Note: the PDK is modified. The flow below ran on IHP SG13G2 with a modified .lib file, in which the cells' delays, pin capacitances and power were randomly rescaled. The results are therefore not those of the original IHP SG13G2. The other PDK files (.lef, .gds, wire RC) are unchanged.

<file path="config.mk">
export PLATFORM = ihp-sg13g2
export DESIGN_NAME = demux_1_4_buf_flat
export DESIGN_NICKNAME = d
export VERILOG_FILES = /design/src/rtl/demux_pkg.sv /design/src/rtl/demux_1_4_buf_if.sv /design/src/rtl/demux_1_4_buf_slot.sv /design/src/rtl/demux_1_4_buf.sv /design/src/flat_wrapper.sv
export SDC_FILE = /design/constraint.sdc
export NUM_CORES = 1
export LEC_CHECK = 0
export BUFFER_PORTS_ARGS = -buffer_cell sg13g2_buf_2
export CORE_ASPECT_RATIO = 0.5
export CORE_MARGIN = 22
export CORE_UTILIZATION = 40
export DETAILED_ROUTE_END_ITERATION = 8
export LIB_FILES = /design/modified/sg13g2_stdcell_typ_1p20V_25C.lib
export PLACE_DENSITY_LB_ADDON = 0.05
export SETUP_SLACK_MARGIN = 0.4
export SLEW_MARGIN = 10
export SYNTH_ARGS = -nofsm -noshare
export SYNTH_HDL_FRONTEND = slang
export SYNTH_SLANG_ARGS = --single-unit
</file>
<file path="constraint.sdc">
create_clock -name Clk -period 3.24 [get_ports Clk]
set_input_delay 0.486 -clock Clk [delete_from_list [all_inputs] [get_ports Clk]]
set_output_delay 0.486 -clock Clk [all_outputs]
set_load 0.05 [all_outputs]
</file>
<file path="src/rtl/demux_pkg.sv">
// Shared definitions for the 1-to-4 buffered demultiplexer.
package demux_pkg;

  localparam int unsigned NUM_CH = 4;
  localparam int unsigned CH_W   = 2;
  localparam int unsigned CNT_W  = 16;

  typedef logic [CH_W-1:0] ch_idx_t;

  typedef enum logic {
    MODE_SEL = 1'b0,
    MODE_RR  = 1'b1
  } mode_e;

  function automatic ch_idx_t next_ch(input ch_idx_t ch);
    return ch + ch_idx_t'(1);
  endfunction

endpackage

</file>
<file path="src/rtl/demux_1_4_buf_if.sv">
// Producer/consumer bundle of the demux: one input stream, four output channels.
interface demux_1_4_buf_if
  import demux_pkg::*;
#(
  parameter int unsigned WIDTH = 8
);

  logic [WIDTH-1:0]  In;
  logic              InValid;
  logic              InReady;
  logic              Sel1;
  logic              Sel0;
  logic              Mode;
  logic [WIDTH-1:0]  Out0;
  logic [WIDTH-1:0]  Out1;
  logic [WIDTH-1:0]  Out2;
  logic [WIDTH-1:0]  Out3;
  logic [NUM_CH-1:0] OutValid;
  logic [NUM_CH-1:0] OutReady;
  logic [CNT_W-1:0]  XferCnt;

  // Environment side: drives the input word and the consumer ready flags
  modport master (
    output In, InValid, Sel1, Sel0, Mode, OutReady,
    input  InReady, Out0, Out1, Out2, Out3, OutValid, XferCnt
  );

  modport slave (
    input  In, InValid, Sel1, Sel0, Mode, OutReady,
    output InReady, Out0, Out1, Out2, Out3, OutValid, XferCnt
  );

endinterface

</file>
<file path="src/rtl/demux_1_4_buf_slot.sv">
// One-entry holding register for a demux channel; drain and reload may
// coincide so a busy channel keeps full throughput.
module demux_slot #(
  parameter int unsigned WIDTH = 8
) (
  input  logic             clk_i,
  input  logic             rst_i,
  input  logic             load_i,
  input  logic [WIDTH-1:0] data_i,
  input  logic             ready_i,
  output logic [WIDTH-1:0] data_o,
  output logic             valid_o
);

  logic [WIDTH-1:0] data_q, data_d;
  logic             valid_q, valid_d;

  // Data changes only on load; a drain clears valid but keeps the word
  always_comb begin
    data_d  = data_q;
    valid_d = valid_q;
    if (valid_q && ready_i) begin
      valid_d = 1'b0;
    end
    if (load_i) begin
      data_d  = data_i;
      valid_d = 1'b1;
    end
  end

  always_ff @(posedge clk_i) begin
    if (rst_i) begin
      data_q  <= '0;
      valid_q <= 1'b0;
    end else begin
      data_q  <= data_d;
      valid_q <= valid_d;
    end
  end

  assign data_o  = data_q;
  assign valid_o = valid_q;

endmodule

</file>
<file path="src/rtl/demux_1_4_buf.sv">
// 1-to-4 demux with a one-word buffer per channel, steered by select or
// round-robin; counts accepted words.
module demux_1_4_buf
  import demux_pkg::*;
#(
  parameter int unsigned WIDTH = 8
) (
  input  logic             Clk,
  input  logic             Rst,
  demux_1_4_buf_if.slave   bus
);

  ch_idx_t           target_c;
  ch_idx_t           rr_ptr_q, rr_ptr_d;
  logic [CNT_W-1:0]  xfer_cnt_q, xfer_cnt_d;
  logic              in_ready_c;
  logic              accept_c;
  logic [NUM_CH-1:0] load_c;
  logic [NUM_CH-1:0] slot_valid;
  logic [WIDTH-1:0]  slot_data [NUM_CH];
  mode_e             mode_c;

  assign mode_c = mode_e'(bus.Mode);

  // Destination follows the live select; nothing is latched per word
  always_comb begin
    target_c = ch_idx_t'({bus.Sel1, bus.Sel0});
    if (mode_c == MODE_RR) begin
      target_c = rr_ptr_q;
    end
  end

  assign in_ready_c  = ~slot_valid[target_c] | bus.OutReady[target_c];
  assign accept_c    = bus.InValid & in_ready_c & ~Rst;
  assign bus.InReady = in_ready_c;

  always_comb begin
    load_c           = '0;
    load_c[target_c] = accept_c;
  end

  always_comb begin
    rr_ptr_d   = rr_ptr_q;
    xfer_cnt_d = xfer_cnt_q;
    if (accept_c) begin
      xfer_cnt_d = xfer_cnt_q + CNT_W'(1);
      if (mode_c == MODE_RR) begin
        rr_ptr_d = next_ch(rr_ptr_q);
      end
    end
  end

  always_ff @(posedge Clk) begin
    if (Rst) begin
      rr_ptr_q   <= '0;
      xfer_cnt_q <= '0;
    end else begin
      rr_ptr_q   <= rr_ptr_d;
      xfer_cnt_q <= xfer_cnt_d;
    end
  end

  for (genvar i = 0; i < NUM_CH; i++) begin : g_slot
    demux_slot #(
      .WIDTH (WIDTH)
    ) u_slot (
      .clk_i   (Clk),
      .rst_i   (Rst),
      .load_i  (load_c[i]),
      .data_i  (bus.In),
      .ready_i (bus.OutReady[i]),
      .data_o  (slot_data[i]),
      .valid_o (slot_valid[i])
    );
  end

  assign bus.Out0     = slot_data[0];
  assign bus.Out1     = slot_data[1];
  assign bus.Out2     = slot_data[2];
  assign bus.Out3     = slot_data[3];
  assign bus.OutValid = slot_valid;
  assign bus.XferCnt  = xfer_cnt_q;

endmodule

</file>
<file path="src/flat_wrapper.sv">
// flat-port wrapper written by rule: the top's interface ports become plain ports
module demux_1_4_buf_flat import demux_pkg::*;
#(
  parameter int unsigned WIDTH = 8
)
  (Clk, Rst, bus_In, bus_InValid, bus_Sel1, bus_Sel0, bus_Mode, bus_OutReady, bus_InReady, bus_Out0, bus_Out1, bus_Out2, bus_Out3, bus_OutValid, bus_XferCnt);
  demux_1_4_buf_if #(.WIDTH(WIDTH)) bus_i ();
  input  logic Clk;
  input  logic Rst;
  input wire logic [$bits(bus_i.In)-1:0] bus_In;
  input wire logic [$bits(bus_i.InValid)-1:0] bus_InValid;
  input wire logic [$bits(bus_i.Sel1)-1:0] bus_Sel1;
  input wire logic [$bits(bus_i.Sel0)-1:0] bus_Sel0;
  input wire logic [$bits(bus_i.Mode)-1:0] bus_Mode;
  input wire logic [$bits(bus_i.OutReady)-1:0] bus_OutReady;
  output wire logic [$bits(bus_i.InReady)-1:0] bus_InReady;
  output wire logic [$bits(bus_i.Out0)-1:0] bus_Out0;
  output wire logic [$bits(bus_i.Out1)-1:0] bus_Out1;
  output wire logic [$bits(bus_i.Out2)-1:0] bus_Out2;
  output wire logic [$bits(bus_i.Out3)-1:0] bus_Out3;
  output wire logic [$bits(bus_i.OutValid)-1:0] bus_OutValid;
  output wire logic [$bits(bus_i.XferCnt)-1:0] bus_XferCnt;
  assign bus_i.In = bus_In;
  assign bus_i.InValid = bus_InValid;
  assign bus_i.Sel1 = bus_Sel1;
  assign bus_i.Sel0 = bus_Sel0;
  assign bus_i.Mode = bus_Mode;
  assign bus_i.OutReady = bus_OutReady;
  assign bus_InReady = bus_i.InReady;
  assign bus_Out0 = bus_i.Out0;
  assign bus_Out1 = bus_i.Out1;
  assign bus_Out2 = bus_i.Out2;
  assign bus_Out3 = bus_i.Out3;
  assign bus_OutValid = bus_i.OutValid;
  assign bus_XferCnt = bus_i.XferCnt;
  demux_1_4_buf #(.WIDTH(WIDTH)) u_core (.Clk(Clk), .Rst(Rst), .bus(bus_i));
endmodule
</file>
<file path="ihp-sg13g2_excerpts/config.mk">
# Excerpt of ihp-sg13g2/config.mk
# The design's config.mk overrides what is set with ?=.
export DONT_USE_CELLS += \
sg13g2_lgcp_1 \
sg13g2_sighold \
sg13g2_slgcp_1 \
sg13g2_dfrbp_2
export CORE_MARGIN ?= 17.5
export PLACE_DENSITY ?= 0.65
export MIN_ROUTING_LAYER    ?= Metal2
export MAX_ROUTING_LAYER    ?= Metal5
</file>
<file path="ihp-sg13g2_excerpts/tech.lef">
# Excerpt of ihp-sg13g2/lef/sg13g2_tech.lef
LAYER Metal1
  TYPE ROUTING ;
  DIRECTION HORIZONTAL ;
  PITCH 0.42 ;
  WIDTH 0.16 ;
END Metal1
LAYER Metal2
  TYPE ROUTING ;
  DIRECTION VERTICAL ;
  PITCH 0.48 ;
  WIDTH 0.20 ;
END Metal2
LAYER Metal3
  TYPE ROUTING ;
  DIRECTION HORIZONTAL ;
  PITCH 0.42 ;
  WIDTH 0.20 ;
END Metal3
LAYER Metal4
  TYPE ROUTING ;
  DIRECTION VERTICAL ;
  PITCH 0.48 ;
  WIDTH 0.20 ;
END Metal4
LAYER Metal5
  TYPE ROUTING ;
  DIRECTION HORIZONTAL ;
  PITCH 0.42 ;
  WIDTH 0.20 ;
END Metal5
# Excerpt of ihp-sg13g2/lef/sg13g2_stdcell.lef
SITE CoreSite
  CLASS CORE ;
  SIZE 0.48 BY 3.78 ;
END CoreSite
</file>
<file path="ihp-sg13g2_excerpts/setRC.tcl">
# Excerpt of ihp-sg13g2/setRC.tcl
# kohm/um and pF/um, for estimates until the routed wires are extracted.
set_layer_rc -layer Metal2 -resistance 2.53519E-03 -capacitance 1.69121E-04
set_layer_rc -layer Metal3 -resistance 1.54329E-03 -capacitance 1.82832E-04
set_layer_rc -layer Metal4 -resistance 6.31424E-04 -capacitance 1.66454E-04
set_layer_rc -layer Metal5 -resistance 6.84051E-04 -capacitance 8.57431E-05
set_wire_rc -signal -resistance 2.07259E-03 -capacitance 1.73072E-04
set_wire_rc -clock -resistance 2.48603E-03 -capacitance 1.44812E-04
</file>
<file path="ihp-sg13g2_excerpts/modified/cells.lib">
/* Modified .lib (not the original IHP SG13G2 values) */
/* Excerpt of the modified library that the flow read. It holds, for a selection of cell families,
   the type with the most instances after synthesis of run 1. Some cells of the worst setup path
   after synthesis of run 1 are included. Some of that path's arcs have their delay table, with only
   the index points near the path's slews and loads. Of an arc's conditions, only those that set its
   delay on the path are kept. The other tables are samples, cut to their first index points.
   Everything else is left out. */
/* /design/modified/sg13g2_stdcell_typ_1p20V_25C.lib (modified) */
library (sg13g2_stdcell_typ_1p20V_25C) {
  delay_model : table_lookup;
  capacitive_load_unit (1,pf);
  leakage_power_unit : "1pW";
  time_unit : "1ns";
  voltage_unit : "1V";
  nom_voltage : 1.2;
  power_lut_template (POWER_7x7ds1) {
    variable_1 : input_transition_time;
    variable_2 : total_output_net_capacitance;
  }
  lu_table_template (TIMING_DELAY_7x7ds1) {
    variable_1 : input_net_transition;
    variable_2 : total_output_net_capacitance;
  }
  power_lut_template (passive_POWER_7x1ds1) {
    variable_1 : input_transition_time;
  }
  cell (sg13g2_a22oi_1) {
    area : 10.8486;
    cell_leakage_power : 202.743;
    pin (Y) {
      direction : "output";
      function : "!((A1*A2)+(B1*B2))";
      timing () {
        related_pin : "A1";
        timing_sense : negative_unate;
        timing_type : combinational;
        cell_rise (TIMING_DELAY_7x7ds1) {
          index_1 ("0.0186, 0.0966, 0.174");
          index_2 ("0.001, 0.0234, 0.039");
          values ( \
            "0.0632681, 0.217093, 0.322617", \
            "0.0959728, 0.256062, 0.362021", \
            "0.115421, 0.288497, 0.395405" \
          );
        }
      }
    }
    pin (A1) {
      direction : "input";
      capacitance : 0.00381744;
      rise_capacitance : 0.0037891;
      fall_capacitance : 0.00384578;
    }
    pin (A2) {
      direction : "input";
      capacitance : 0.0038077;
      rise_capacitance : 0.00387088;
      fall_capacitance : 0.00374453;
    }
    pin (B1) {
      direction : "input";
      capacitance : 0.00373658;
      rise_capacitance : 0.00390531;
      fall_capacitance : 0.00356786;
    }
    pin (B2) {
      direction : "input";
      capacitance : 0.00370893;
      rise_capacitance : 0.00378691;
      fall_capacitance : 0.00363096;
    }
  }
  cell (sg13g2_and2_1) {
    area : 9.072;
    cell_leakage_power : 337.145;
    pin (X) {
      direction : "output";
      function : "(A*B)";
      timing () {
        related_pin : "A";
        timing_sense : positive_unate;
        timing_type : combinational;
        cell_rise (TIMING_DELAY_7x7ds1) {
          index_1 ("0.0186, 0.0966, 0.174");
          index_2 ("0.001, 0.0234");
          values ( \
            "0.078231, 0.159397", \
            "0.116215, 0.198529", \
            "0.141141, 0.22443" \
          );
        }
      }
    }
    pin (A) {
      direction : "input";
      capacitance : 0.00320363;
      rise_capacitance : 0.00320591;
      fall_capacitance : 0.00320133;
    }
    pin (B) {
      direction : "input";
      capacitance : 0.00319551;
      rise_capacitance : 0.00326277;
      fall_capacitance : 0.00312825;
    }
  }
  cell (sg13g2_buf_1) {
    area : 7.2576;
    cell_leakage_power : 251.523;
    pin (X) {
      direction : "output";
      function : "A";
    }
    pin (A) {
      direction : "input";
      capacitance : 0.00296504;
      rise_capacitance : 0.00300348;
      fall_capacitance : 0.00292661;
    }
  }
  cell (sg13g2_buf_4) {
    area : 14.5152;
    pin (X) {
      direction : "output";
      function : "A";
      timing () {
        related_pin : "A";
        timing_sense : positive_unate;
        timing_type : combinational;
        cell_rise (TIMING_DELAY_7x7ds1) {
          index_1 ("0.0966, 0.174, 0.3294");
          index_2 ("0.001, 0.0936");
          values ( \
            "0.128321, 0.215864", \
            "0.161959, 0.252321", \
            "0.212058, 0.308538" \
          );
        }
      }
    }
    pin (A) {
      direction : "input";
      capacitance : 0.00484982;
      rise_capacitance : 0.00505555;
      fall_capacitance : 0.00464409;
    }
  }
  cell (sg13g2_dfrbpq_1) {
    area : 48.9888;
    cell_leakage_power : 821.931;
    pin (Q) {
      direction : "output";
      function : "IQ";
      timing () {
        related_pin : "CLK";
        timing_sense : non_unate;
        timing_type : rising_edge;
        cell_rise (TIMING_DELAY_7x7ds1) {
          index_1 ("0.0186, 0.0966, 0.174");
          index_2 ("0.001, 0.0234, 0.039");
          values ( \
            "0.165691, 0.234849, 0.280764", \
            "0.205516, 0.275284, 0.321322", \
            "0.232725, 0.302365, 0.348391" \
          );
        }
      }
    }
    pin (CLK) {
      direction : "input";
      capacitance : 0.00368367;
      rise_capacitance : 0.00394924;
      fall_capacitance : 0.00337385;
      internal_power () {
        rise_power (passive_POWER_7x1ds1) {
          index_1 ("0.0186, 0.0966");
          values ( \
            "0.00718042, 0.00692933" \
          );
        }
      }
    }
    pin (D) {
      direction : "input";
      capacitance : 0.00188809;
      rise_capacitance : 0.00187467;
      fall_capacitance : 0.00190153;
    }
    pin (RESET_B) {
      direction : "input";
      capacitance : 0.00676526;
      rise_capacitance : 0.00677846;
      fall_capacitance : 0.00675425;
    }
    ff (IQ,IQN) {
      clear : "RESET_B'";
      clocked_on : "CLK";
      next_state : "D";
    }
  }
  cell (sg13g2_inv_1) {
    area : 5.4432;
    cell_leakage_power : 151.838;
    pin (Y) {
      direction : "output";
      function : "!(A)";
      timing () {
        related_pin : "A";
        timing_sense : negative_unate;
        timing_type : combinational;
        cell_fall (TIMING_DELAY_7x7ds1) {
          index_1 ("0.0186, 0.0966");
          index_2 ("0.0234, 0.039, 0.0648");
          values ( \
            "0.0880208, 0.130062, 0.199502", \
            "0.143777, 0.189688, 0.260665" \
          );
        }
      }
    }
    pin (A) {
      direction : "input";
      capacitance : 0.00283878;
      rise_capacitance : 0.00289001;
      fall_capacitance : 0.00278755;
    }
  }
  cell (sg13g2_mux2_1) {
    area : 18.144;
    cell_leakage_power : 399.069;
    pin (X) {
      direction : "output";
      function : "(!S*A0)+(S*A1)";
      internal_power () {
        related_pin : "S";
        rise_power (POWER_7x7ds1) {
          index_1 ("0.0186, 0.0966");
          index_2 ("0.001, 0.0234");
          values ( \
            "0.00916754, 0.00955194", \
            "0.00907528, 0.0094402" \
          );
        }
      }
    }
    pin (A0) {
      direction : "input";
      capacitance : 0.00339227;
      rise_capacitance : 0.00344407;
      fall_capacitance : 0.00334046;
    }
    pin (A1) {
      direction : "input";
      capacitance : 0.00351922;
      rise_capacitance : 0.00357082;
      fall_capacitance : 0.00346763;
    }
    pin (S) {
      direction : "input";
      capacitance : 0.00616138;
      rise_capacitance : 0.00621784;
      fall_capacitance : 0.00610492;
    }
  }
  cell (sg13g2_mux2_2) {
    area : 19.9584;
    pin (X) {
      direction : "output";
      function : "(!S*A0)+(S*A1)";
      timing () {
        related_pin : "S";
        timing_sense : negative_unate;
        timing_type : combinational;
        when : "(A0 * !A1)";
        cell_fall (TIMING_DELAY_7x7ds1) {
          index_1 ("0.0186, 0.0966");
          index_2 ("0.001, 0.0468");
          values ( \
            "0.187153, 0.279108", \
            "0.226181, 0.318431" \
          );
        }
      }
    }
    pin (A0) {
      direction : "input";
      capacitance : 0.00338194;
      rise_capacitance : 0.00343009;
      fall_capacitance : 0.00333377;
    }
    pin (A1) {
      direction : "input";
      capacitance : 0.00350783;
      rise_capacitance : 0.00355615;
      fall_capacitance : 0.00345951;
    }
    pin (S) {
      direction : "input";
      capacitance : 0.00615146;
      rise_capacitance : 0.00620809;
      fall_capacitance : 0.00609481;
    }
  }
  cell (sg13g2_mux4_1) {
    area : 38.1024;
    pin (X) {
      direction : "output";
      function : "(A0*(!S0*!S1))+(A1*(S0*!S1))+(A2*(!S0*S1))+(A3*(S0*S1))";
      timing () {
        related_pin : "S0";
        timing_sense : negative_unate;
        timing_type : combinational;
        when : "(A2 * !A3 * S1)";
        cell_rise (TIMING_DELAY_7x7ds1) {
          index_1 ("0.0186, 0.0966");
          index_2 ("0.001, 0.0234, 0.039");
          values ( \
            "0.205661, 0.29999, 0.352768", \
            "0.249304, 0.344014, 0.396493" \
          );
        }
      }
    }
    pin (A0) {
      direction : "input";
      capacitance : 0.00339453;
      rise_capacitance : 0.00344757;
      fall_capacitance : 0.00334148;
    }
    pin (A1) {
      direction : "input";
      capacitance : 0.00336688;
      rise_capacitance : 0.00341667;
      fall_capacitance : 0.00331711;
    }
    pin (A2) {
      direction : "input";
      capacitance : 0.00339288;
      rise_capacitance : 0.00344382;
      fall_capacitance : 0.00334195;
    }
    pin (A3) {
      direction : "input";
      capacitance : 0.00346823;
      rise_capacitance : 0.00351774;
      fall_capacitance : 0.00341871;
    }
    pin (S0) {
      direction : "input";
      capacitance : 0.0100635;
      rise_capacitance : 0.0119934;
      fall_capacitance : 0.00813362;
    }
    pin (S1) {
      direction : "input";
      capacitance : 0.00612202;
      rise_capacitance : 0.00618943;
      fall_capacitance : 0.00605462;
    }
  }
  cell (sg13g2_nand2b_1) {
    area : 9.072;
    cell_leakage_power : 302.252;
    pin (Y) {
      direction : "output";
      function : "!(!A_N*B)";
      timing () {
        related_pin : "A_N";
        timing_sense : positive_unate;
        timing_type : combinational;
        cell_rise (TIMING_DELAY_7x7ds1) {
          index_1 ("0.0186, 0.0966, 0.174");
          index_2 ("0.001, 0.0234");
          values ( \
            "0.0427137, 0.0964017", \
            "0.0700617, 0.124218", \
            "0.0873095, 0.141961" \
          );
        }
      }
    }
    pin (A_N) {
      direction : "input";
      capacitance : 0.00260093;
      rise_capacitance : 0.00263564;
      fall_capacitance : 0.00256622;
    }
    pin (B) {
      direction : "input";
      capacitance : 0.00350943;
      rise_capacitance : 0.0036467;
      fall_capacitance : 0.00337217;
    }
  }
  cell (sg13g2_nor2b_1) {
    area : 9.072;
    cell_leakage_power : 244.885;
    pin (Y) {
      direction : "output";
      function : "!(A+!B_N)";
      timing () {
        related_pin : "A";
        timing_sense : negative_unate;
        timing_type : combinational;
        cell_rise (TIMING_DELAY_7x7ds1) {
          index_1 ("0.0186, 0.0966, 0.174");
          index_2 ("0.001, 0.0234, 0.039");
          values ( \
            "0.0374413, 0.178173, 0.273751", \
            "0.0617493, 0.215562, 0.311262", \
            "0.0748533, 0.25101, 0.34822" \
          );
        }
      }
      internal_power () {
        related_pin : "B_N";
        rise_power (POWER_7x7ds1) {
          index_1 ("0.0186, 0.0966");
          index_2 ("0.001, 0.0234");
          values ( \
            "0.00454047, 0.00471453", \
            "0.0044368, 0.00465958" \
          );
        }
      }
    }
    pin (A) {
      direction : "input";
      capacitance : 0.00271884;
      rise_capacitance : 0.00278756;
      fall_capacitance : 0.00265011;
    }
    pin (B_N) {
      direction : "input";
      capacitance : 0.00210731;
      rise_capacitance : 0.0021354;
      fall_capacitance : 0.00207924;
    }
  }
  cell (sg13g2_o21ai_1) {
    area : 9.072;
    cell_leakage_power : 338.129;
    pin (Y) {
      direction : "output";
      function : "!((A1+A2)*B1)";
      timing () {
        related_pin : "A1";
        timing_sense : negative_unate;
        timing_type : combinational;
        cell_rise (TIMING_DELAY_7x7ds1) {
          index_1 ("0.0186, 0.0966, 0.174");
          index_2 ("0.001, 0.0234, 0.039");
          values ( \
            "0.082215, 0.275061, 0.40711", \
            "0.117278, 0.314919, 0.447317", \
            "0.140077, 0.349031, 0.481913" \
          );
        }
      }
    }
    pin (A1) {
      direction : "input";
      capacitance : 0.00384357;
      rise_capacitance : 0.00394917;
      fall_capacitance : 0.00373797;
    }
    pin (A2) {
      direction : "input";
      capacitance : 0.00380828;
      rise_capacitance : 0.0040214;
      fall_capacitance : 0.00359517;
    }
    pin (B1) {
      direction : "input";
      capacitance : 0.00365898;
      rise_capacitance : 0.00376157;
      fall_capacitance : 0.00355639;
    }
  }
  cell (sg13g2_tiehi) {
    area : 7.2576;
    cell_leakage_power : 117.874;
    pin (L_HI) {
      direction : "output";
      function : "1";
    }
  }
  cell (sg13g2_xnor2_1) {
    area : 14.5152;
    cell_leakage_power : 525.871;
    pin (Y) {
      direction : "output";
      function : "!(A^B)";
      timing () {
        related_pin : "A";
        timing_sense : non_unate;
        timing_type : combinational;
        cell_rise (TIMING_DELAY_7x7ds1) {
          index_1 ("0.0186, 0.0966, 0.174");
          index_2 ("0.001, 0.0234, 0.039");
          values ( \
            "0.0375333, 0.128626, 0.190679", \
            "0.0565371, 0.150822, 0.213127", \
            "0.0683426, 0.169993, 0.232836" \
          );
        }
      }
    }
    pin (A) {
      direction : "input";
      capacitance : 0.00775807;
      rise_capacitance : 0.00780387;
      fall_capacitance : 0.00771227;
    }
    pin (B) {
      direction : "input";
      capacitance : 0.00702187;
      rise_capacitance : 0.00705126;
      fall_capacitance : 0.00699247;
    }
  }
}
</file>
# results with the modified .lib
**Word-level counts from Yosys, hierarchy flattened**

Cells that the tools add are included.

- Register bits after elaboration: 54
- Bits in latches: 0
- Bits in writable memories: 0
- Memory bits (read-only): 0
- Logic and storage cells: 45
- Memories kept: 0

- Add/sub/neg operators: 2
- Multipliers: 0
- Div/mod/pow operators: 0
- Order comparisons: 2
- Eq/ne operators: 0
- Shifts and indexed selects: 0
- Mux-type cells: 15
- Bitwise logic cells: 6
- Reductions and logical operators: 10

Operators by type and width:

| kind | number |
|---|---|
| 16-bit by 1-bit adder with 16-bit output (second input constant) | 1 |
| 1-bit two-way mux | 11 |
| 2-bit nonzero test | 4 |
| 1-bit logical AND | 5 |
| 4-bit bitwise AND | 1 |
| 1-bit binary-select mux with 2-bit select | 2 |
| 2-bit by 3-bit less-than comparator with 1-bit output (second input constant) | 1 |
| 2-bit by 1-bit adder with 2-bit output (second input constant) | 1 |
| 1-bit bitwise AND | 2 |
| 1-bit demux with 2-bit select | 1 |
| 2-bit by 1-bit >= comparator with 1-bit output (second input constant) | 1 |
| 2-bit two-way mux | 1 |
| 1-bit inverter | 2 |
| 2-bit AND reduction | 1 |
| 1-bit bitwise OR | 1 |

**Depth between registers and ports, before layout**

Gate-level depths: netlist of run 1.

- Depth after elaboration: 9
- Mapped depth: 7
- Mapped depth without buffers: 5

**Hierarchy**

Synthesis of run 1 repeated with hierarchy kept, for this count alone.

- Cells, all modules: 277
- Area total of the unflattened synthesis: 4822.6 um^2

By module, submodules not included:

| module | instances | cells an instance | area an instance (um^2) | sequential area each (um^2) |
|---|---|---|---|---|
| demux_slot | 4 | 38 | 704.0 | 440.9 |
| demux_1_4_buf | 1 | 125 | 2006.7 | 881.8 |

**Least setup slack after synthesis of run 1**

No wires, ideal clock.

- Path kind: input to output
- From: input port bus_Mode
- To: output port bus_InReady
- Data arrival time: 1.352 ns
- Data required time: 2.754 ns
- Setup slack: 1.402 ns
- Stages on the path: 4
- Buffers on the path: 1
- Cell sequence: mux2_2 -> mux4_1 -> buf_4 -> inv_1

- Longest elaborated chain between the ends: 5
- Elaborated cells on any way between the ends: 7
- Classes of those cells: mux (5); bitwise (2)

Ends and longest elaborated chain:

| item | line | RTL |
|---|---|---|
| start, declared | flat_wrapper.sv:14 | `input wire logic [$bits(bus_i.Mode)-1:0] bus_Mode;` |
| 2-bit two-way mux * | demux_1_4_buf.sv:28 | `if (mode_c == MODE_RR) begin` |
| 1-bit binary-select mux with 2-bit select | demux_1_4_buf.sv:33 | `assign in_ready_c = ~slot_valid[target_c] \| bus.OutReady[target_c];` |
| 1-bit two-way mux (implied by the code) | demux_1_4_buf.sv:33 |  |
| 1-bit inverter | demux_1_4_buf.sv:33 |  |
| 1-bit bitwise OR * | demux_1_4_buf.sv:33 |  |
| end, declared | flat_wrapper.sv:16 | `output wire logic [$bits(bus_i.InReady)-1:0] bus_InReady;` |

Mark *: on every way between the ends. The rest lies on a longest branch, timed or not. The select of a mux whose other input is x is not followed.

**Worst setup path after layout of run 1**

Ends and elaborated chain as after synthesis.

**Use of the excerpt's cells after synthesis of run 1**

Cells by type:

| cell | number | total area (um^2) |
|---|---|---|
| dfrbpq_1 | 54 | 2645.4 |
| nor2b_1 | 26 | 235.9 |
| mux2_1 | 22 | 399.2 |
| nand2b_1 | 20 | 181.4 |
| o21ai_1 | 20 | 181.4 |
| xnor2_1 | 14 | 203.2 |
| buf_1 | 10 | 72.6 |
| inv_1 | 9 | 49.0 |
| buf_4 | 4 | 58.1 |
| and2_1 | 3 | 27.2 |
| mux2_2 | 2 | 39.9 |
| mux4_1 | 1 | 38.1 |
| a22oi_1 | 1 | 10.8 |
| tiehi | 1 | 7.3 |
| types not in the excerpt (13) | 71 | 615.1 |
| total | 258 | 4764.6 |

**Worst setup path after synthesis of run 1, arc by arc**

No wires, ideal clock.

- Path kind: input to output
- Input arrival: 0.4860 ns

Arcs:

| cell | timing arc | edge in and out | slew at the input (ns) | fanout | load capacitance (pF) | cell delay (ns) | arrival at the output (ns) |
|---|---|---|---|---|---|---|---|
| mux2_2 | S to X | rise to fall | 0.0000 | 3 | 0.0140 | 0.2039 | 0.6899 |
| mux4_1 | S0 to X | fall to rise | 0.0624 | 5 | 0.0187 | 0.3050 | 0.9949 |
| buf_4 | A to X | rise to rise | 0.1113 | 10 | 0.0331 | 0.1652 | 1.1602 |
| inv_1 | A to Y | rise to fall | 0.0601 | 1 | 0.0500 | 0.1917 | 1.3519 |

- Data arrival time: 1.3519 ns
- Data required time: 2.7540 ns
- Setup slack: 1.4021 ns

# results with the modified .lib
==> summary.md, run 1 <==
| Metric | Value |
|---|---|
| Status | complete, no violations |
| Setup TNS Final | 0 ns |
| Tot Pwr | 0.00111 W |
| Cell Area, Synth | 0.00476 mm^2 |
| Routability cong. | 0.515 |
| Post-Syn Instances | 258 |
| Ports | 71 |
| Internal Power | 0.000826 W |
| RSZ-0062 raised after global routing | false |
| Final WL | 9.35 mm |
| CTS tree | built |
| Number of global-route vias before repair | 2135 |
| Clk sinks | 54 |
| Fmax | 525 MHz |
| Max-Cap Viols | 0 |
| CP Launch Type | input port |
| Clock-pin slew on the worst setup and hold paths | 0.04 ns |
| Critical Path AT | 1.42 ns |
| Combinational Power Share | 11.1% |
| Top cells by area, synth | dfrbpq_1 56%, mux2_1 8.4%, nor2b_1 5.0%, xnor2_1 4.3%, nand2b_1 3.8% |
| Synth Area per Inst | 18.5 um^2 |
| Chip height | 121 um |
| Worst Setup End Kind | primary output |
| Worst hold start | u_core.g_slot[0].u_slot.data_o[2]$_SDFFE_PP0P_ |
| LEAKAGE | 766 nW |
| Worst slew margin | 86.3% |
| Design area | 0.00597 mm^2 |
| Crit path max fanout | 7 |
| Worst setup path start | bus_Mode |
| Core area | 0.0116 mm^2 |
| IO Port Bufs | 70 |
| P per Cell Area | 187 mW/mm^2 |
| Max IR drop VDD | 0.850 mV |
| Final hold vios | 0 |
| Top cell type's share of synthesized area | 55.5% |
| Grt total ovfl | 0 |
| Final Max Tran Viols | 0 |
| Post-CTS sizing | 0 |
| Largest net degree at the start of global routing | 9 |
| Hold crit path type | flip-flop to flip-flop |
| Worst Tran Pin Value | 0.342 ns |
| Netlist cell types | 27 |
| Initial antenna violation count | 0 |
| Well Taps | 0 |
| Nets@finish | 409 |
| Site Rows | 20 |
| Commonest non-fill, non-tap cell in the layout | buf_2 |
| Gr usage total | 5.40% |
| Setup Fix Bufs, Post-CTS | 0 |
| DPL Wire Length | 7.47 mm |
| Initial DRT Pass Iterations | 4 |
| Initial drt markers | 74 |
| WL/cell | 23.9 um |
| Number of synthesized register bits | 54 |
| Final setup margin | 1.33 ns |
| Initial Util | 40.9% |
| Most frequent cells in the layout | 72 x buf_2, 54 x dfrbpq_1, 54 x tiehi |
| TritonCTS Buffers | 9 |
| Final clock skew | 0.00402 ns |
| Clock Latency Late Sink | 0.22 ns |
| H-tree depth | 3 |
| Fill count | 692 |
| Die Wd | 198 um |
| Clock share of power | 33.9% |
| Die area | 0.0240 mm^2 |
| Max-fanout violation count | 0 |
| Psw | 0.000287 W |
| Area leader, netlist | dfrbpq_1 |
| Routed via count | 1971 |
| Ratio of cells with drive above 1 in the final layout | 22.3% |
| Final Setup Violations | 0 |
| Ys Warns | 1 |
| R2R Path Start | u_core.rr_ptr_q[0]$_SDFFE_PP0P_ |
| CTS Root Cell | buf_8 |
| WP data required | 2.75 ns |
| Worst setup path category | input port to primary output |
| Sw Share | 25.8% |
| Pre-CTS setup slack | 1.31 ns |
| Inserted Diodes | 0 |
| Drt drc | 0 |
| Minimum clock period | 1.91 ns |
| Antenna Nets Post-Route | 0 |
| Hold buffer count at CTS | 0 |
| CTS max path bufs | 2 |
| Register area share after synthesis | 55.5% |
| Layout area overhead | 25.4% |
| Reg power frac | 55.0% |
| Tcrit/Tclk final | 58.8% |
| Placed cell area | 0.00574 mm^2 |
| First-pass GRT wire length | 14.3 mm |
| Via/cell ratio | 5.04 |
path summary, 6_finish.rpt:
| path | end | slack (ns) | cells after the start |
|---|---|---|---|
| min | u_core.g_slot[0].u_slot.data_o[2]$_SDFFE_PP0P_ | 0.33 | 2 |
| min reg2reg | u_core.g_slot[0].u_slot.data_o[2]$_SDFFE_PP0P_ | 0.33 | 2 |
| max reg2reg | u_core.bus.XferCnt[15]$_SDFFE_PP0P_ | 1.70 | 6 |
| max | bus_InReady | 1.33 | 5 |
synth_stat cells:
cell type / number
nor2_2: 1
nor3_2: 2
mux4_1: 1
tiehi: 1
nand4_1: 2
and4_2: 1
nor2_1: 23
nand2_1: 20
xnor2_1: 14
and2_1: 3
buf_2: 3
dfrbpq_1: 54
mux2_1: 22
buf_1: 10
mux2_2: 2
nor3_1: 5
inv_1: 9
nand3b_1: 1
buf_4: 4
nand3_1: 8
o21ai_1: 20
and4_1: 2
nor4_1: 2
a22oi_1: 1
nand2b_1: 20
nor2b_1: 26
and3_1: 1
power groups by stage:
stage               Combinational [W]  Sequential (W)  Clock, W
floorplan                   0.0000586        0.000649         0
global placement             0.000123        0.000620         0
detailed placement           0.000124        0.000621         0
CTS                          0.000125        0.000614  0.000393
global route                 0.000134        0.000615  0.000411
finish                       0.000123        0.000614  0.000378
critical path, cell delays in order:
cell	delay, ns
buf_2	0.09
mux2_2	0.25
mux4_1	0.35
inv_1	0.08
buf_2	0.17
flip-flops by register name, indices dropped and copies added, names as in the netlist:
register,cells
u_core.g_slot.u_slot.data_o,32
u_core.bus.XferCnt,16
u_core.g_slot.u_slot.valid_o,4
u_core.rr_ptr_q,2
metal layers:
| layer | part of all wire, % | routed length (um) | up-vias | track usage, % |
|---|---|---|---|---|
| Metal3 | 44 | 4120 | 17 | 8.96 |
| Metal2 | 55 | 5130 | 855 | 13.2 |
| Metal1 | - | - | 1099 | - |
| Metal4 | 1.1 | 105 | 0 | 0 |
| Metal5 | 0 | 0 | - | 0 |
through the flow:
stage               hold slack, ns  std cells  utilization, %
floorplan                    0.297        311               -
global placement             0.310        380            49.3
detailed placement           0.318        380            49.3
CTS                          0.333        391            51.3
global route                 0.350        391            51.3
finish                       0.329        391            51.3
cell families after synthesis:
| logic type | share of synthesized area, % |
|---|---|
| AOI/OAI and AO/OA | 4.04 |
| DFF | 55.5 |
| xor gates and xnor gates | 4.27 |
| and+or+nand+nor | 21.7 |
| buffers and inverters | 4.34 |
| muxes | 10.0 |
| other | 0.152 |
area by class of cell:
class	instances	area, um^2	area share, %
inverter	9	49.0	0.820
multi-input combinational	177	1910	31.9
timing repair buffer	86	751	12.6
clock buffer	11	230	3.86
sequential	54	2650	44.3
tie	54	392	6.56
Note: power is estimated with default switching activity, not from simulation.
==> inputs of run 2 (changes only) <==
--- a/config.mk
+++ b/config.mk
@@ -5,6 +5,7 @@
 export SDC_FILE = /design/constraint.sdc
 export NUM_CORES = 1
 export LEC_CHECK = 0
+export ABC_AREA = 1
 export BUFFER_PORTS_ARGS = -buffer_cell sg13g2_buf_2
 export CORE_ASPECT_RATIO = 0.5
 export CORE_MARGIN = 22
==> constraint.sdc (replaced) <==
create_clock -name Clk -period 1.65 [get_ports Clk]
set_input_delay 0.2475 -clock Clk [delete_from_list [all_inputs] [get_ports Clk]]
set_output_delay 0.2475 -clock Clk [all_outputs]
set_load 0.05 [all_outputs]
# results with the modified .lib
==> run 2 against run 1 <==
Register-to-register slack got worse by 1.4 ns. Total power increased by 96%. Via count increased by 17%. Final area increased by 8.8%. Largest cell class unchanged. Largest power group unchanged.
==> summary.md, run 2 <==
| Metric | Value |
|---|---|
| Final clock skew | 0.00495 ns (+0.000938 ns) |
| Post-Syn Instances | 280 (+8.5%) |
| Most frequent cell after synthesis | nand3_1 |
| Top cell type's share of synthesized area | 56.5% (+0.99 points) |
| Post-synth top cells | 56 x nand3_1, 54 x dfrbpq_1, 40 x o21ai_1 |
| Hold crit path type | input port to flip-flop |
| Number of global-route vias before repair | 2366 (+11%) |
| Gr usage total | 5.81% (+0.42 points) |
| Drt drc | 0 (unchanged) |
| Clock-pin slew on the worst setup and hold paths | 0.04 ns (about the same) |
| Commonest non-fill, non-tap cell in the layout | buf_2 |
| Mux cell area share after synthesis | 0% (-10 points) |
| Grt total ovfl | 0 (unchanged) |
| Fmax | 721 MHz |
| Initial DRT Pass Iterations | 4 (unchanged) |
| Cell Area, Synth | 0.00468 mm^2 (-1.8%) |
| Ys Warns | 1 (unchanged) |
| Worst setup path category | flip-flop to flip-flop |
| Synth Area per Inst | 16.7 um^2 (-9.5%) |
| Setup TNS Final | 0 ns (unchanged) |
| Largest family of logic cells by synthesized area | simple AND/OR/NAND/NOR gates |
| Max-Cap Viols | 0 (unchanged) |
| Final WL | 10.2 mm (+9.4%) |
| Design area | 0.00650 mm^2 (+8.8%) |
| WL/cell | 22.5 um (-6.0%) |
| Die area | 0.0237 mm^2 (-1.2%) |
| Area leader, netlist | dfrbpq_1 |
| H-tree depth | 3 (unchanged) |
| Via/cell ratio | 5.08 (+0.71%) |
| Site Rows | 20 (unchanged) |
| Well Taps | 0 (unchanged) |
| RSZ-0062 raised after global routing | true |
| Top FF cell, synth | dfrbpq_1 |
| DPL Wire Length | 7.65 mm (+2.3%) |
| Netlist cell types | 26 (-3.7%) |
| CTS max path bufs | 2 (unchanged) |
| Ports | 71 (unchanged) |
| Clk sinks | 54 (unchanged) |
| Routed via count | 2310 (+17%) |
| LEAKAGE | 728 nW (-5.0%) |
| Largest net degree at the start of global routing | 9 (unchanged) |
| CTS Root Cell | buf_8 |
| Clock Latency Late Sink | 0.23 ns (about the same) |
| Status | complete, no violations |
| Worst Setup End Kind | flip-flop |
| Final Setup Violations | 0 (unchanged) |
| P per Cell Area | 336 mW/mm^2 (+80%) |
| Layout area overhead | 38.8% |
| TritonCTS Buffers | 9 (unchanged) |
| Core area | 0.0115 mm^2 (-0.93%) |
| Compound-Gate Fraction of Synth Area | 8.14% (+4.1 points) |
| Hold buffer count at CTS | 0 (unchanged) |
| Die Wd | 197 um (-0.68%) |
| Nets@finish | 468 (+14%) |
| Placed cell area | 0.00567 mm^2 (-1.2%) |
| Register area share after synthesis | 56.5% (+0.99 points) |
| Initial antenna violation count | 0 (unchanged) |
| Most frequent cells in the layout | 75 x buf_2, 56 x nand3_1, 54 x tiehi |
| Top cells by area, synth | dfrbpq_1 57%, nand3_1 11%, o21ai_1 7.8%, nand2_1 3.9%, inv_1 3.6% |
| Minimum clock period | 1.39 ns |
| First-pass GRT wire length | 15.4 mm (+7.0%) |
| Crit path max fanout | 6 (-1) |
| Tcrit/Tclk final | 84.0% |
| Antenna Nets Post-Route | 0 (unchanged) |
| Ratio of cells with drive above 1 in the final layout | 32.1% (+9.8 points) |
| Routability cong. | 0.533 (+3.5%) |
| IO Port Bufs | 70 (unchanged) |
| Max FFs per register | 32 (unchanged) |
| CP Launch Type | flip-flop |
| Fill count | 634 (-8.4%) |
| Number of synthesized register bits | 54 (unchanged) |
| Worst slew margin | 90.8% (+4.5 points) |
| Worst Tran Pin Value | 0.229 ns (-0.113 ns) |
| CTS tree | built |
| Simple-gate area share of the yosys netlist | 24.5% (+2.9 points) |
| Final hold vios | 0 (unchanged) |
| Post-synthesis xor/xnor area fraction | 1.24% (-3.0 points) |
| Final Max Tran Viols | 0 (unchanged) |
| Chip height | 120 um (-0.56%) |
| WP data required | 1.73 ns (-1.02 ns) |
| Max IR drop VDD | 2.07 mV (+140%) |
| Initial drt markers | 154 (+110%) |
| Max-fanout violation count | 0 (unchanged) |
| Critical Path AT | 1.47 ns (+0.05 ns) |
| Initial Util | 40.6% (-0.34 points) |
| Inserted Diodes | 0 (unchanged) |
==> run 2: cell types whose count changed in the layout (fill, tap and decap cells not counted), moves of 20 or more <==
cell	delta
o21ai_1	+20
buf_1	+20
nor2b_1	-23
inv_1	+23
nand3_1	+48
mux2_1	-22
==> run 2: worst max-delay path: stages, from the launching register on <==
cell and delay [ns]:
dfrbpq_2 0.21, nand2b_1 0.07, nand2_2 0.09, nand3_1 0.06, nand2_1 0.05, inv_2 0.04, nand2b_2 0.04, nand2_2 0.04
nand2_2 0.07, inv_4 0.06, nand3_1 0.09, buf_4 0.14, buf_1 0.09, buf_2 0.10, o21ai_1 0.11
==> run 2: what timing repair did <==
item                                    in CTS  in global routing
gates resized for setup                     16                 33
pin swaps                                    3                 10
endpoints found under the setup margin      41                 48
setup buffers                               17                 16
==> run 2: final cells by class <==
cell class | instances | area [um^2] | share of cell area, %
Sequential cell | 54 | 2660 | 40.9
Tie cell | 54 | 392 | 6.03
Timing Repair Buffer | 123 | 1300 | 20.0
Multi-Input combinational cell | 172 | 1660 | 25.5
Clock buffer | 11 | 230 | 3.55
Inverter | 36 | 230 | 3.55
Clock inverter | 5 | 27.2 | 0.419
==> run 2: power by group <==
group	internal, W	switching [W]
sequential	0.00118	0.0000141
combinational	0.0000654	0.000164
clock	0.000371	0.000392
total	0.00161	0.000570
==> run 2: worst paths after layout <==
kind	startpoint	end	slack, ns	cells past startpoint
max	u_core.rr_ptr_q[0]$_SDFFE_PP0P_	u_core.g_slot[0].u_slot.data_o[5]$_SDFFE_PP0P_	0.26	14
min	bus_OutReady[1]	u_core.g_slot[1].u_slot.valid_o$_SDFFE_PP0P_	0.25	3
max reg2reg	u_core.rr_ptr_q[0]$_SDFFE_PP0P_	u_core.g_slot[0].u_slot.data_o[5]$_SDFFE_PP0P_	0.26	14
min reg2reg	u_core.g_slot[2].u_slot.data_o[3]$_SDFFE_PP0P_	u_core.g_slot[2].u_slot.data_o[3]$_SDFFE_PP0P_	0.32	2
==> run 2: cells by family after synthesis <==
kind of cell / count (synthesis)
buffers and inverters: 53
AOI/OAI and AO/OA: 42
DFF: 54
and+or+nand+nor: 126
other: 1
xor gates and xnor gates: 4
==> run 2: metal layers <==
metal / vias up / wire [um] / global-route usage (%)
Metal5: - / 0 / 0
Metal4: 0 / 243 / 0.353
Metal3: 54 / 4470 / 9.32
Metal2: 1005 / 5520 / 14.3
Metal1: 1251 / - / -
==> run 2: through the flow <==
stage	util (%)	setup WS [ns]	power, W	hold WS (ns)	instances
after floorplan	-	0.366	0.00134	0.308	333
after global placement	49.2	0.0975	0.00140	0.305	406
after detailed placement	49.2	0.0496	0.00140	0.310	406
after CTS	53.1	0.326	0.00219	0.236	439
after global routing	56.3	0.163	0.00227	0.231	455
final	56.3	0.264	0.00218	0.251	455
